<file path="config.mk">
export PLATFORM = ihp-sg13g2
export DESIGN_NAME = tmr_scrub_regfile
export DESIGN_NICKNAME = d
export VERILOG_FILES = /design/src/rtl/tmr_scrub_regfile.sv
export SDC_FILE = /design/constraint.sdc
export NUM_CORES = 1
export LEC_CHECK = 0
export BUFFER_PORTS_ARGS = -buffer_cell sg13g2_buf_2
export CAP_MARGIN = 20
export CORE_ASPECT_RATIO = 0.8
export CORE_UTILIZATION = 25
export CTS_CLUSTER_SIZE = 4
export DETAILED_ROUTE_END_ITERATION = 8
export HOLD_SLACK_MARGIN = 0.12
export PLACE_DENSITY = 0.36
export RECOVER_POWER = 50
export SYNTH_ARGS = -nofsm -noshare
export SYNTH_HDL_FRONTEND = slang
export SYNTH_SLANG_ARGS = --single-unit
</file>
<file path="constraint.sdc">
create_clock -name clk -period 2.92 [get_ports clk]
set_input_delay 0.146 -clock clk [delete_from_list [all_inputs] [get_ports clk]]
set_output_delay 0.146 -clock clk [all_outputs]
set_load 0.03 [all_outputs]
</file>
<file path="src/rtl/tmr_scrub_regfile.sv">
// Triplicated register bank with majority-voted reads and a background scrubber
// that repairs disagreeing copies and reports each repair over a valid/ready channel.
module tmr_scrub_regfile #(
    parameter int WIDTH          = 8,
    parameter int AW             = 3,
    parameter int SCRUB_INTERVAL = 16,
    parameter int CNT_W          = 8
) (
    input  logic             clk,
    input  logic             rstn,
    input  logic             wr_en,
    input  logic [AW-1:0]    wr_addr,
    input  logic [WIDTH-1:0] wr_data,
    input  logic [AW-1:0]    rd_addr,
    output logic [WIDTH-1:0] rd_data,
    input  logic             inj_en,
    input  logic [AW-1:0]    inj_addr,
    input  logic [1:0]       inj_copy,
    input  logic [WIDTH-1:0] inj_mask,
    input  logic             scrub_en,
    output logic [AW-1:0]    scrub_ptr,
    output logic             err_valid,
    input  logic             err_ready,
    output logic [AW-1:0]    err_addr,
    output logic [1:0]       err_copy,
    output logic             err_uncorr,
    output logic [CNT_W-1:0] corr_cnt,
    output logic [CNT_W-1:0] uncorr_cnt
);

    localparam int               DEPTH      = 2**AW;
    localparam logic [15:0]      TIMER_LAST = 16'(SCRUB_INTERVAL - 1);
    localparam logic [CNT_W-1:0] CNT_MAX    = '1;

    typedef enum logic [1:0] {IDLE, WAIT, CHECK, REPORT} state_t;

    state_t           state_q, state_d;
    logic [15:0]      timer_q, timer_d;
    logic [AW-1:0]    ptr_q, ptr_d;
    logic [WIDTH-1:0] mem [3][DEPTH];

    logic [WIDTH-1:0] c0, c1, c2, vote;
    logic [WIDTH-1:0] r0, r1, r2;
    logic [2:0]       mism;
    logic             wr_hit, repair, event_uncorr;
    logic [1:0]       event_copy;

    assign r0      = mem[0][rd_addr];
    assign r1      = mem[1][rd_addr];
    assign r2      = mem[2][rd_addr];
    assign rd_data = (r0 & r1) | (r1 & r2) | (r0 & r2);

    assign c0   = mem[0][ptr_q];
    assign c1   = mem[1][ptr_q];
    assign c2   = mem[2][ptr_q];
    assign vote = (c0 & c1) | (c1 & c2) | (c0 & c2);
    assign mism = {c2 != vote, c1 != vote, c0 != vote};

    // A functional write to the word under check supersedes it, so the word counts as clean.
    assign wr_hit       = wr_en && (wr_addr == ptr_q);
    assign repair       = (state_q == CHECK) && !wr_hit && (mism != 3'b000);
    assign event_copy   = mism[0] ? 2'd0 : (mism[1] ? 2'd1 : 2'd2);
    assign event_uncorr = (mism[0] & mism[1]) | (mism[1] & mism[2]) | (mism[0] & mism[2]);

    assign scrub_ptr = ptr_q;
    assign err_valid = (state_q == REPORT);

    always_ff @(posedge clk) begin
        if (!rstn) begin
            state_q <= IDLE;
            timer_q <= '0;
            ptr_q   <= '0;
        end else begin
            state_q <= state_d;
            timer_q <= timer_d;
            ptr_q   <= ptr_d;
        end
    end

    always_comb begin
        state_d = state_q;
        timer_d = timer_q;
        ptr_d   = ptr_q;
        case (state_q)
            IDLE: begin
                if (scrub_en) begin
                    state_d = WAIT;
                    timer_d = '0;
                end
            end
            WAIT: begin
                if (!scrub_en) begin
                    state_d = IDLE;
                    timer_d = '0;
                end else if (timer_q == TIMER_LAST) begin
                    state_d = CHECK;
                    timer_d = '0;
                end else begin
                    timer_d = timer_q + 16'd1;
                end
            end
            CHECK: begin
                ptr_d   = ptr_q + AW'(1);
                timer_d = '0;
                if (repair)        state_d = REPORT;
                else if (scrub_en) state_d = WAIT;
                else               state_d = IDLE;
            end
            REPORT: begin
                if (err_ready) begin
                    timer_d = '0;
                    state_d = scrub_en ? WAIT : IDLE;
                end
            end
            default: state_d = IDLE;
        endcase
    end

    always_ff @(posedge clk) begin
        if (!rstn) begin
            err_addr   <= '0;
            err_copy   <= '0;
            err_uncorr <= 1'b0;
            corr_cnt   <= '0;
            uncorr_cnt <= '0;
        end else if (repair) begin
            err_addr   <= ptr_q;
            err_copy   <= event_copy;
            err_uncorr <= event_uncorr;
            if (event_uncorr) begin
                if (uncorr_cnt != CNT_MAX) uncorr_cnt <= uncorr_cnt + CNT_W'(1);
            end else begin
                if (corr_cnt != CNT_MAX) corr_cnt <= corr_cnt + CNT_W'(1);
            end
        end
    end

    // Same-address priority: functional write, then scrub repair, then fault injection.
    always_ff @(posedge clk) begin
        for (int k = 0; k < 3; k++) begin
            for (int a = 0; a < DEPTH; a++) begin
                if (!rstn)
                    mem[k][a] <= '0;
                else if (wr_en && wr_addr == AW'(a))
                    mem[k][a] <= wr_data;
                else if (repair && ptr_q == AW'(a))
                    mem[k][a] <= vote;
                else if (inj_en && inj_addr == AW'(a) && inj_copy == 2'(k))
                    mem[k][a] <= mem[k][a] ^ inj_mask;
            end
        end
    end

endmodule

</file>
# Word-level counts from Yosys, hierarchy flattened
# Memory sizes are Yosys's and may differ from the RTL's.
# Index checks and enable logic that the tools add are counted.
# totals
register_bits	43
latchBits	0
wordCells	508
output_inout_bits	34
mem_bits_rw	192
inputBits	33
rom_bits	0
mem_count	1
# classes
bitwise_logic	114
div	0
n_addsub	4
n_lt_le_gt_ge	2
muxes	281
eq_ne	36
multipliers	0
n_reduce_logical	62
shifts	0
# memory_table
memory	depth	word_bits	rd	rd_clocked_by_memory_dff	write_ports	line_no	rtl
mem	3	64	3	0	3	40	logic [WIDTH-1:0] mem [3][DEPTH];
# op_table
op	n
2-to-1 mux 8 bit	84
XOR 8 bit	24
2-to-1 mux 1 bit	178
binary-select mux 8 bit (select 3 bit)	6
bitwise OR 1 bit	74
2-to-1 mux 16 bit	4
case mux 16 bit (4 select lines)	1
logical AND 1 bit	51
AND 8 bit	6
equality test 3 bit, second input constant	12
bitwise OR 8 bit	4
!= test 8 bit	3
equality test 3 x 2 -> 1 bit, second input constant	6
adder 16 x 1 -> 16 bit, second input constant	1
adder 8 x 1 -> 8 bit, second input constant	2
equality test 16 x 4 -> 1 bit, second input constant	1
!= test 8 bit, second input constant	2
2-to-1 mux 2 bit	7
equality test 3 x 1 -> 1 bit, second input constant	3
zero test 3 bit	3
AND reduction 3 bit	3
>= comparator 4 bit, second input constant	2
inverter 3 -> 4 bit	2
case mux 2 bit (4 select lines)	1
13 further kinds	19

# Longest topological paths before layout
# Gate-level depths: netlist (run 1).
# logic_depth
depth_word	17
depth_mapped	20
ltp_nobuf	11

# Worst setup path after synthesis (run 1)
# Ideal clock, no wire load.
# synth_path
kind	reg-to-reg
start	reg ptr_q[0], in the netlist scrub_ptr[0]
end	mem mem[1][38] (netlist name)
required_time_ps	2801
arrival_ps	2199
setup_slack_ps	602
setup_time_ps	119
path_buffers	8
period_less_slack_ps	2318
stages_incl_launch_ff	18
path_cell_list	dfrbpq_1 > buf_8 > buf_8 > buf_4 > mux4_1 > mux2_1 > buf_1 > mux2_1 > and4_1 > buf_2 > nand4_1 > o21ai_1 > buf_8 > buf_16 > nor4_2 > buf_8 > a21o_1 > a21o_1
# synth_lines
element	line_no	rtl
from (decl)	39	logic [AW-1:0] ptr_q, ptr_d;
from (signal assigned)	76	ptr_q <= ptr_d;
to (decl)	40	

==> impl_metrics.py, run 1 <==
metrics = {
    "clocking": {
        "clock_tree.buffer_depth": 3,
        "clkLatencyLatePin_ps": 330,
        "clkTransAtPathRegs_ps": 20,
        "numCtsBuffers": 76,
        "cts_num_sinks": 235,
        "h_tree_level_count": 4,
        "cts_tree": "built",
        "cts_root_buf": "buf_16",
    },
    "logic_synthesis": {
        "synth_area_mm2": 0.0334,
        "synthesis.yosys.warnings": 1,
        "syn-instance-count": 2335,
        "postSynthAreaPerCell_um2": 14.3,
        "ys_seq_area_frac": 0.345,
        "synth_cell_types": 41,
        "synth.ff_latch_count": 235,
    },
    "run_status": {
        "outcome": "finished, violations left",
        "failed_checks": "max-fanout violations, negative setup slack",
    },
    "critical_path": {
        "crit_fanout": 8,
        "critical_path_depth": 18,
        "crit_path_max_incr_delay_ps": 230,
        "worstSetupEndpointType": "flop",
        "criticalPathCategory": "reg2reg",
        "worstRegToRegCells": 18,
        "timing.critical_path.slowest_stage_cell": "dfrbpq_2",
        "critPathTopFamily": "compound AO/OA/AOI/OAI gates",
        "worstPathBufferInverterCount": 7,
        "setup_crit_start_kind": "flop",
        "cp_data_arrival_time_ps": 3150,
        "chain_of_cells_forming_the_critical_path": "buf_1 > buf_4 > buf_1 > and2_1 > a21oi_1 > a221oi_1 > o21ai_1 > mux2_1 > nor4_2 > nand4_1 > o21ai_1 > buf_2 > buf_16 > buf_2 > nor4_1 > buf_2 > a21o_2 > a21o_1",
        "timing.critical_path.required_ps": 3130,
        "crit_top_cell": "buf_2",
    },
    "finish": {
        "layout_common_cells": "483 x o21ai_1, 310 x buf_1, 235 x tiehi",
        "area_taken_by_multi_input_logic_gates_mm2": 0.0183,
        "fillCellCount": 9036,
        "most_common_library_cell_in_the_layout_ignoring_fill_and_taps": "o21ai_1",
        "antenna_cells": 0,
        "regArea_mm2": 0.0115,
        "layout.cells.non_filler": 2741,
        "layout-drive-gt1-share": 0.0963,
        "postLayoutCoreUtil": 0.298,
        "synthToLayoutAreaGrowth_pct": 18.4,
        "layout_net_count": 2770,
    },
    "routing": {
        "drt-initial-drc-count": 1554,
        "totalWireLength_mm": 131,
        "wirelength_per_cell_um": 47.9,
        "viasPerCell": 6.95,
        "num_vias": 19000,
        "drtAntennaViolNets": 0,
        "post-route-drc-count": 0,
        "drt_pass1_iterations": 5,
    },
    "floorplan": {
        "die-area_mm2": 0.161,
        "num_io_pins": 67,
        "start_util": 0.252,
        "floorplan.die.width_um": 444,
        "tap_cells": 0,
        "num_rows": 86,
        "chipHeight_um": 362,
        "coreArea_mm2": 0.133,
    },
    "sta": {
        "hold_viol_final": 0,
        "final.setup_skew_ps": 10.1,
        "unrepaired_setup_endpoints_after_global_routing": "yes",
        "timing.max_slew.rel_slack": 0.536,
        "max_freq_mhz": 341,
        "fanout_violations": 1,
        "finalCritPeriodShare": 1.00,
        "setup_viol": 11,
        "worst-slew-pin-transition_ps": 1160,
        "final_max_slew_viol_count": 0,
        "final_critical_path_setup_slack_ps": -12.1,
        "layout_min_cycle_time_ps": 2930,
    },
    "grt": {
        "aggregate_global_route_resource_usage": 0.104,
        "antenna_found_initial": 0,
        "global_route_total_overflow": 0,
        "grt_start_max_net_pins": 17,
        "grt_first_pass_wirelength_mm": 175,
        "grt_pass1_vias": 18400,
    },
    "place": {
        "placed_cells_incl_taps": 2618,
        "port_buffers": 66,
        "detailed_place_hpwl_mm": 105,
        "place.gp.congestion": 0.558,
    },
    "power_and_ir_drop": {
        "part_of_the_total_power_dissipated_in_the_clock_network": 0.461,
        "power.density_cell_area_mw_per_mm2": 305,
        "switching_power_w": 0.00274,
        "combPwrFrac": 0.156,
        "power_leakage_nw": 6020,
        "power.sequential.fraction": 0.383,
        "internal_portion_of_total_power_w": 0.00930,
        "max-vdd-ir-drop_v": 0.00423,
        "switching_share": 0.227,
    },
    "worst_hold_path": {
        "hp-class": "in2reg",
        "worst_hold_path_stage_count": 4,
    },
    "job": {
        "drv_cap": 0,
    },
}
power by group through the flow:
stage | logic, W | clock network (W) | registers [W]
detailed placement | 0.00168 | 0 | 0.00465
CTS | 0.00175 | 0.00559 | 0.00462
global placement | 0.00168 | 0 | 0.00465
global route | 0.00201 | 0.00577 | 0.00463
finish | 0.00188 | 0.00556 | 0.00462
floorplan | 0.00123 | 0 | 0.00459
synth_stat cells (all sizes together):
cell	instances	share of area
and3	10	0.0038
a22oi	228	0.074
o21ai	483	0.13
and2	36	0.0098
nand3	33	0.0090
nand2b	49	0.014
nor3	29	0.0090
dfrbpq	235	0.34
nand2	141	0.031
or2	66	0.018
or3	13	0.0049
nand4	11	0.0036
mux4	46	0.053
nor2	147	0.032
nand3b	10	0.0038
and4	3	0.0013
nor2b	177	0.048
mux2	67	0.036
xnor2	15	0.0065
a21oi	52	0.014
a221oi	15	0.0065
xor2	7	0.0030
buf	360	0.11
inv	21	0.0037
tiehi	1	0.00022
nor4	14	0.0078
a21o	66	0.025
worst reg2reg max path: stages (launching register included):
cell	delay, ps
dfrbpq_2	230
buf_1	100
buf_4	110
buf_1	170
and2_1	130
a21oi_1	40
a221oi_1	230
o21ai_1	210
mux2_1	180
nor4_2	220
nand4_1	210
o21ai_1	130
buf_2	130
buf_16	100
buf_2	100
nor4_1	60
buf_2	150
a21o_2	190
a21o_1	120
kinds of logic (layout without fill, tap and decap cells):
kind of cell	Yosys count	count (layout)	synth area share
buf+inv	381	553	0.109
compound gates	844	844	0.251
xor+xnor	22	22	0.00957
other cells	1	235	0.000217
mux	113	113	0.0889
flops	235	235	0.345
simple gates	739	739	0.196
layout make-up:
| type | count | share of cell area |
|---|---|---|
| Clock inverter | 1 | 0.000138 |
| Timing Repair Buffer | 450 | 0.107 |
| Inverter | 21 | 0.00312 |
| Tie cell | 235 | 0.0431 |
| Sequential cell | 235 | 0.291 |
| Multi-Input combinational cell | 1718 | 0.463 |
| Clock buffer | 81 | 0.0929 |
layer usage:
| metal | global-route usage | wire length, um | part of all wire | vias to the layer above |
|---|---|---|---|---|
| Metal5 | 0 | 738 | 0.0056 | - |
| Metal4 | 0.00855 | 7420 | 0.057 | 55 |
| Metal3 | 0.199 | 67900 | 0.52 | 807 |
| Metal2 | 0.208 | 55100 | 0.42 | 9148 |
| Metal1 | - | - | - | 9031 |
per-stage QoR:
stage	worst slack, ps	hold slack, ps	total power, W	instance area (um^2)	TNS, ps
after floorplan	602	279	0.00582	35100	0
after global placement	-96.7	311	0.00633	35000	-1530
after detailed placement	-229	316	0.00632	35000	-23010
after CTS	-9.71	122	0.0120	38800	-13.1
after global routing	-103	159	0.0124	39500	-8570
final	-12.1	191	0.0121	39500	-72.3
state kept, by name, indices dropped and copies added (netlist names):
signal      count
corr_cnt        8
err_addr        3
err_copy        2
err_uncorr      1
mem           192
scrub_ptr       3
state_q         2
timer_q        16
uncorr_cnt      8
path summary, 6_finish.rpt:
path | from | endpoint | slack [ps]
max | scrub_ptr[1] | mem[0][46] | -10
min | inj_mask[7] | mem[0][39] | 190
max reg2reg | scrub_ptr[1] | mem[0][46] | -10
min reg2reg | err_copy[1] | err_copy[1] | 310
timing repair:
item	in CTS	in global routing
resized for setup	14	66
pin swaps	6	67
setup buffers	16	29
hold buffers	1	1
endpoints found under the hold margin	1	1
endpoints found under the setup margin	187	193
Power figures use the tool's default switching activity.
==> run 2, diff against run 1 <==
- BUFFER_PORTS_ARGS: -buffer_cell sg13g2_buf_2 -> default
- CELL_PAD_IN_SITES_DETAIL_PLACEMENT: default -> 0
- CELL_PAD_IN_SITES_GLOBAL_PLACEMENT: default -> 2
- DONT_BUFFER_PORTS: default -> 1
- PLACE_DENSITY: 0.36 -> 0.5
==> run 2 against run 1 <==
  * The run ends with max-fanout violations unresolved
  * Register-to-register slack better by 80 ps
  * Global-route usage grew 0.62 points
  * Fmax is 2.7% higher
  * Critical endpoint is now corr_cnt[5]
==> impl_metrics.py, run 2 (synthesized netlist as in run 1, its figures left out) <==
metrics = {
    "sta": {
        "max_freq_mhz": 350,
        "worst-slew-pin-transition_ps": 1120,
        "timing.max_slew.rel_slack": 0.551,
        "layout_min_cycle_time_ps": 2860,
        "final.hold.worst_slack_ps": 84.8,
        "setup_viol": 0,
        "final_max_slew_viol_count": 0,
        "final.setup_skew_ps": 13.9,
        "hold_viol_final": 0,
        "fanout_violations": 1,
        "finalCritPeriodShare": 0.978,
    },
    "job": {
        "drv_cap": 0,
    },
    "power_and_ir_drop": {
        "power.density_cell_area_mw_per_mm2": 310,
        "power_leakage_nw": 6060,
        "max-vdd-ir-drop_v": 0.00509,
    },
    "clocking": {
        "clock_tree.buffer_depth": 3,
        "clkLatencyLatePin_ps": 330,
        "clkTransAtPathRegs_ps": 20,
        "numCtsBuffers": 76,
        "cts_root_buf": "buf_16",
        "h_tree_level_count": 4,
        "cts_tree": "built",
        "cts_num_sinks": 235,
    },
    "floorplan": {
        "num_io_pins": 67,
        "num_rows": 86,
        "coreArea_mm2": 0.133,
        "tap_cells": 0,
        "chipHeight_um": 362,
        "start_util": 0.252,
        "floorplan.die.width_um": 444,
        "die-area_mm2": 0.161,
    },
    "finish": {
        "most_common_library_cell_in_the_layout_ignoring_fill_and_taps": "o21ai_1",
        "area_taken_by_multi_input_logic_gates_mm2": 0.0183,
        "regArea_mm2": 0.0115,
        "layout_net_count": 2685,
        "layout_common_cells": "483 x o21ai_1, 243 x buf_1, 235 x tiehi",
        "fillCellCount": 9044,
        "synthToLayoutAreaGrowth_pct": 16.1,
        "layout-drive-gt1-share": 0.0825,
        "postLayoutCoreUtil": 0.292,
        "registers.top_by_ff_count": "mem",
        "largest_reg_flops": 192,
        "antenna_cells": 0,
        "reg_top3": "mem x192, timer_q x16",
    },
    "critical_path": {
        "setup_crit_start_kind": "flop",
        "crit_fanout": 8,
        "timing.critical_path.required_ps": 3130,
        "worstSetupEndpointType": "flop",
        "cp_data_arrival_time_ps": 3060,
        "criticalPathCategory": "reg2reg",
    },
    "routing": {
        "drt_pass1_iterations": 5,
        "drtAntennaViolNets": 0,
        "drt-initial-drc-count": 1554,
        "post-route-drc-count": 0,
        "num_vias": 18900,
        "totalWireLength_mm": 143,
        "viasPerCell": 7.11,
        "wirelength_per_cell_um": 53.9,
    },
    "grt": {
        "grt_start_max_net_pins": 41,
        "grt_first_pass_wirelength_mm": 182,
        "aggregate_global_route_resource_usage": 0.110,
        "antenna_found_initial": 4,
        "grt_pass1_vias": 18000,
        "global_route_total_overflow": 0,
    },
    "place": {
        "place.gp.congestion": 0.575,
        "detailed_place_hpwl_mm": 103,
        "port_buffers": 0,
    },
    "run_status": {
        "failed_checks": "max-fanout violations",
        "outcome": "finished, violations left",
    },
    "worst_hold_path": {
        "hp-class": "in2reg",
    },
}
run 2: cell types whose count changed in the layout (fill, tap and decap cells not counted), moves of 5 or more:
cell	delta
buf_16	-5
buf_1	-67
nand2_2	-7
buf_2	-41
buf_8	-14
dlygate4sd3_1	+26
nand2_1	+7
buf_4	+16
run 2: critical path: stages, from the launching register on:
cell and delay, ps:
dfrbpq_2 240, buf_8 120, buf_2 110, nand2b_2 120, buf_2 100, nor2_1 50
o21ai_1 240, nand2_2 140, mux2_1 190, nor4_2 170, buf_1 110, buf_1 70
buf_1 70, buf_1 70, buf_1 70, buf_1 140, nand2_1 100, or2_1 120
o21ai_1 90, buf_2 120, nor2b_1 120, mux2_1 170
run 2: area by class of cell:
type,instances,share of cell area
multi-input cells,1718,0.472
flip-flops and latches,235,0.297
clock buffers,81,0.0948
repair buffers,365,0.0892
tie cells,235,0.0440
inverters,21,0.00323
clock inverters,1,0.000140
run 2: metal layers:
metal | share of wire | wire (um) | GRT usage
Metal5 | 0.011 | 1510 | 0.00271
Metal3 | 0.51 | 73200 | 0.208
Metal4 | 0.055 | 7880 | 0.00695
Metal2 | 0.42 | 60600 | 0.224
run 2: worst paths after layout:
path | from | end | cells past startpoint | slack, ps
min reg2reg | timer_q[2] | timer_q[2] | 2 | 330
max reg2reg | scrub_ptr[1] | corr_cnt[5] | 21 | 60
min | inj_mask[4] | mem[0][52] | 3 | 80
max | scrub_ptr[1] | corr_cnt[5] | 21 | 60
run 2: metrics by stage:
stage	cell area, um^2	cells	power [W]	setup WS (ps)	setup TNS (ps)
after global routing	38800	2656	0.0124	-20.2	-35.6
final	38800	2656	0.0120	64.1	0
after detailed placement	34000	2475	0.00621	-110	-5480
after floorplan	35100	2569	0.00582	602	0
after CTS	38200	2588	0.0120	66.6	0
after global placement	34000	2475	0.00621	-64.4	-1840
run 2: report_power, final:
part	switching [W]	total, W	internal [W]
combinational	0.00107	0.00178	0.000711
clock	0.00157	0.00559	0.00401
sequential	0.000137	0.00465	0.00451
run 2: timing repair:
| item | CTS | global route |
|---|---|---|
| setup buffers | 3 | 18 |
| hold endpoints to repair | 208 | 0 |
| setup endpoints to repair | 111 | 127 |
| hold buffers | 28 | 0 |
| pin swaps | 2 | 15 |
| gates resized for setup | 7 | 26 |
==> run 3, diff against run 2 <==
- ABC_AREA: default -> 1
- PLACE_DENSITY: 0.5 -> 0.52
==> run 3 against run 2 <==
  * Sequential share of layout area down 2.3 points
  * Combinational power down 24%
  * Synthesized cell count up 29%
  * Area after synthesis up 11%
  * Sequential power about the same
  * Cell count up 25%
  * Fmax up 2.3%
  * Critical path depth up 4
  * Cell area up 8.3%
  * The flow still finishes with violations (max-fanout violations)
  * First-iteration DRC count down 14%
==> impl_metrics.py, run 3 <==
metrics = {
    "grt": {
        "antenna_found_initial": 8,
        "grt_first_pass_wirelength_mm": 192,
        "aggregate_global_route_resource_usage": 0.105,
        "grt_pass1_vias": 20100,
        "use_metal2": 0.207,
        "global_route_total_overflow": 0,
        "globalRoute.busiestLayer": "Metal2",
        "groute.layer.metal4.usage": 0.00411,
        "grt_start_max_net_pins": 75,
        "grt_use_metal3": 0.207,
    },
    "finish": {
        "most_common_library_cell_in_the_layout_ignoring_fill_and_taps": "nand2_1",
        "layout_common_cells": "517 x nand2_1, 402 x nor2_1, 351 x nand3_1",
        "layout-drive-gt1-share": 0.100,
        "layout_net_count": 3320,
        "fillCellCount": 10300,
        "layout.cell_area.non_filler_mm2": 0.0420,
        "largest_reg_flops": 192,
        "registers.top_by_ff_count": "mem",
        "synthToLayoutAreaGrowth_pct": 13.2,
        "reg_top3": "mem x192, timer_q x16",
    },
    "worst_hold_path": {
        "hp-class": "in2reg",
    },
    "logic_synthesis": {
        "yosysMostFrequentCell": "nand2_1",
        "cell_taking_the_most_area_after_synthesis": "dfrbpq_1",
        "synthesis.yosys.warnings": 1,
        "synthFlopType": "dfrbpq_1",
        "synthTopCellsByCount": "522 x nand2_1, 410 x nor2_1, 351 x nand3_1",
        "synth_cell_types": 37,
        "synth.ff_latch_count": 235,
        "synth_area_mm2": 0.0371,
        "syn-instance-count": 3004,
        "top_cells_by_area_in_the_synthesized_netlist": "dfrbpq_1 31%, nand2_1 10%, nand3_1 8.6%",
        "postSynthAreaPerCell_um2": 12.3,
        "synth_top_area_share": 0.310,
        "ys_seq_area_frac": 0.310,
    },
    "sta": {
        "final_max_slew_viol_count": 0,
        "hold_viol_final": 0,
        "final.setup_skew_ps": 16.1,
        "timing.max_slew.rel_slack": 0.767,
        "setup_viol": 0,
        "finalCritPeriodShare": 0.956,
        "final.hold.worst_slack_ps": 47.4,
        "fanout_violations": 1,
        "unrepaired_setup_endpoints_after_global_routing": "yes",
        "max_freq_mhz": 358,
        "worst-slew-pin-transition_ps": 584,
        "layout_min_cycle_time_ps": 2790,
    },
    "routing": {
        "drt_pass1_iterations": 5,
        "num_vias": 20400,
        "post-route-drc-count": 0,
        "drt-initial-drc-count": 1334,
        "totalWireLength_mm": 146,
        "wirelength_per_cell_um": 44.0,
        "drtAntennaViolNets": 0,
        "viasPerCell": 6.15,
    },
    "floorplan": {
        "num_io_pins": 67,
        "num_rows": 90,
        "floorplan.die.width_um": 466,
        "tap_cells": 0,
        "start_util": 0.254,
        "coreArea_mm2": 0.146,
        "die-area_mm2": 0.177,
        "chipHeight_um": 380,
    },
    "run_status": {
        "outcome": "finished, violations left",
        "failed_checks": "max-fanout violations",
    },
    "clocking": {
        "h_tree_level_count": 4,
        "numCtsBuffers": 76,
        "cts_num_sinks": 235,
        "clkLatencyLatePin_ps": 340,
        "cts_root_buf": "buf_16",
        "clkTransAtPathRegs_ps": 20,
        "clock_tree.buffer_depth": 3,
        "cts_tree": "built",
    },
    "power_and_ir_drop": {
        "power_leakage_nw": 6680,
        "power.density_cell_area_mw_per_mm2": 277,
        "max-vdd-ir-drop_v": 0.0105,
    },
    "critical_path": {
        "setup_crit_start_kind": "flop",
        "cp_data_arrival_time_ps": 3010,
        "criticalPathCategory": "reg2reg",
        "worstSetupEndpointType": "flop",
        "crit_fanout": 8,
        "timing.critical_path.required_ps": 3140,
    },
    "place": {
        "dpl_cell_area_mm2": 0.0370,
        "place.gp.congestion": 0.539,
        "detailed_place_hpwl_mm": 111,
        "port_buffers": 0,
    },
    "job": {
        "drv_cap": 0,
    },
}
==> run 3: path summary, 6_finish.rpt <==
path,start,endpoint,slack [ps],depth (start not counted)
worst min-delay path,inj_mask[5],mem[0][37],50,3
worst min register to register,timer_q[15],timer_q[15],300,1
worst max-delay path,scrub_ptr[0],mem[1][37],130,25
worst max register to register,scrub_ptr[0],mem[1][37],130,25
==> run 3: power breakdown <==
part / total (W) / internal [W] / switching, W
clock network: 0.00560 / 0.00401 / 0.00158
logic: 0.00135 / 0.000450 / 0.000903
registers: 0.00466 / 0.00453 / 0.000126
==> run 3: what timing repair did <==
item                                   CTS  global route
resized for setup                        4            38
pin swaps                                1             9
setup buffers                            8            23
setup endpoints to repair               82           202
cloned                                   0             0
hold buffers                            32             1
endpoints found under the hold margin  145             1
==> run 3: layout make-up <==
| cell class | instances | area, um^2 | share of cell area |
|---|---|---|---|
| clock inverter | 1 | 5.44 | 0.000130 |
| clock buffer | 81 | 3670 | 0.0875 |
| multi-input combinational | 2231 | 20300 | 0.484 |
| tie | 235 | 1710 | 0.0406 |
| inverter | 169 | 982 | 0.0234 |
| sequential | 235 | 11500 | 0.274 |
| timing repair buffer | 339 | 3610 | 0.0861 |
| antenna | 32 | 174 | 0.00415 |
==> run 3: stage by stage <==
stage	setup TNS (ps)	cells	setup WS, ps	power (W)	util
after floorplan	0	3238	692	0.00562	-
after global placement	-2050	3129	-132	0.00589	0.253
after detailed placement	-1800	3129	-124	0.00589	0.253
after CTS	0	3251	58.6	0.0116	0.282
after global routing	-119	3291	-19.4	0.0120	0.286
final	0	3323	128	0.0116	0.287
==> run 3: kinds of logic (layout without fill, tap and decap cells) <==
| group | after synthesis | count (layout) | synth area share |
|---|---|---|---|
| multiplexers | 6 | 6 | 0.00293 |
| AND/OR/NAND/NOR | 1662 | 1662 | 0.371 |
| other | 1 | 267 | 0.000196 |
| AO/OA/AOI/OAI | 367 | 367 | 0.0948 |
| XOR/XNOR | 196 | 196 | 0.0767 |
| buffers and inverters | 537 | 590 | 0.144 |
| flip-flops | 235 | 235 | 0.310 |
==> run 3: critical path, stage by stage, from the launching register on <==
cell and delay [ps]:
dfrbpq_1 180, buf_4 140, nand2_2 130, buf_8 130
buf_2 100, o21ai_1 200, nand2b_1 140, nand2_2 70
a21oi_1 80, nor2_1 90, nor2_2 100, nand2_2 80
nor2_2 70, buf_1 110, nand2_2 90, nand2_1 60
nand2_2 120, buf_8 130, nand2_2 60, nor2_2 50
buf_8 110, buf_4 100, nand2_1 40, o21ai_1 140
nor2_1 100, nand2_1 60
==> run 3: metal layers <==
metal	wire length (um)	share of wire
Metal2	61400	0.42
Metal5	799	0.0055
Metal3	78700	0.54
Metal4	5160	0.035
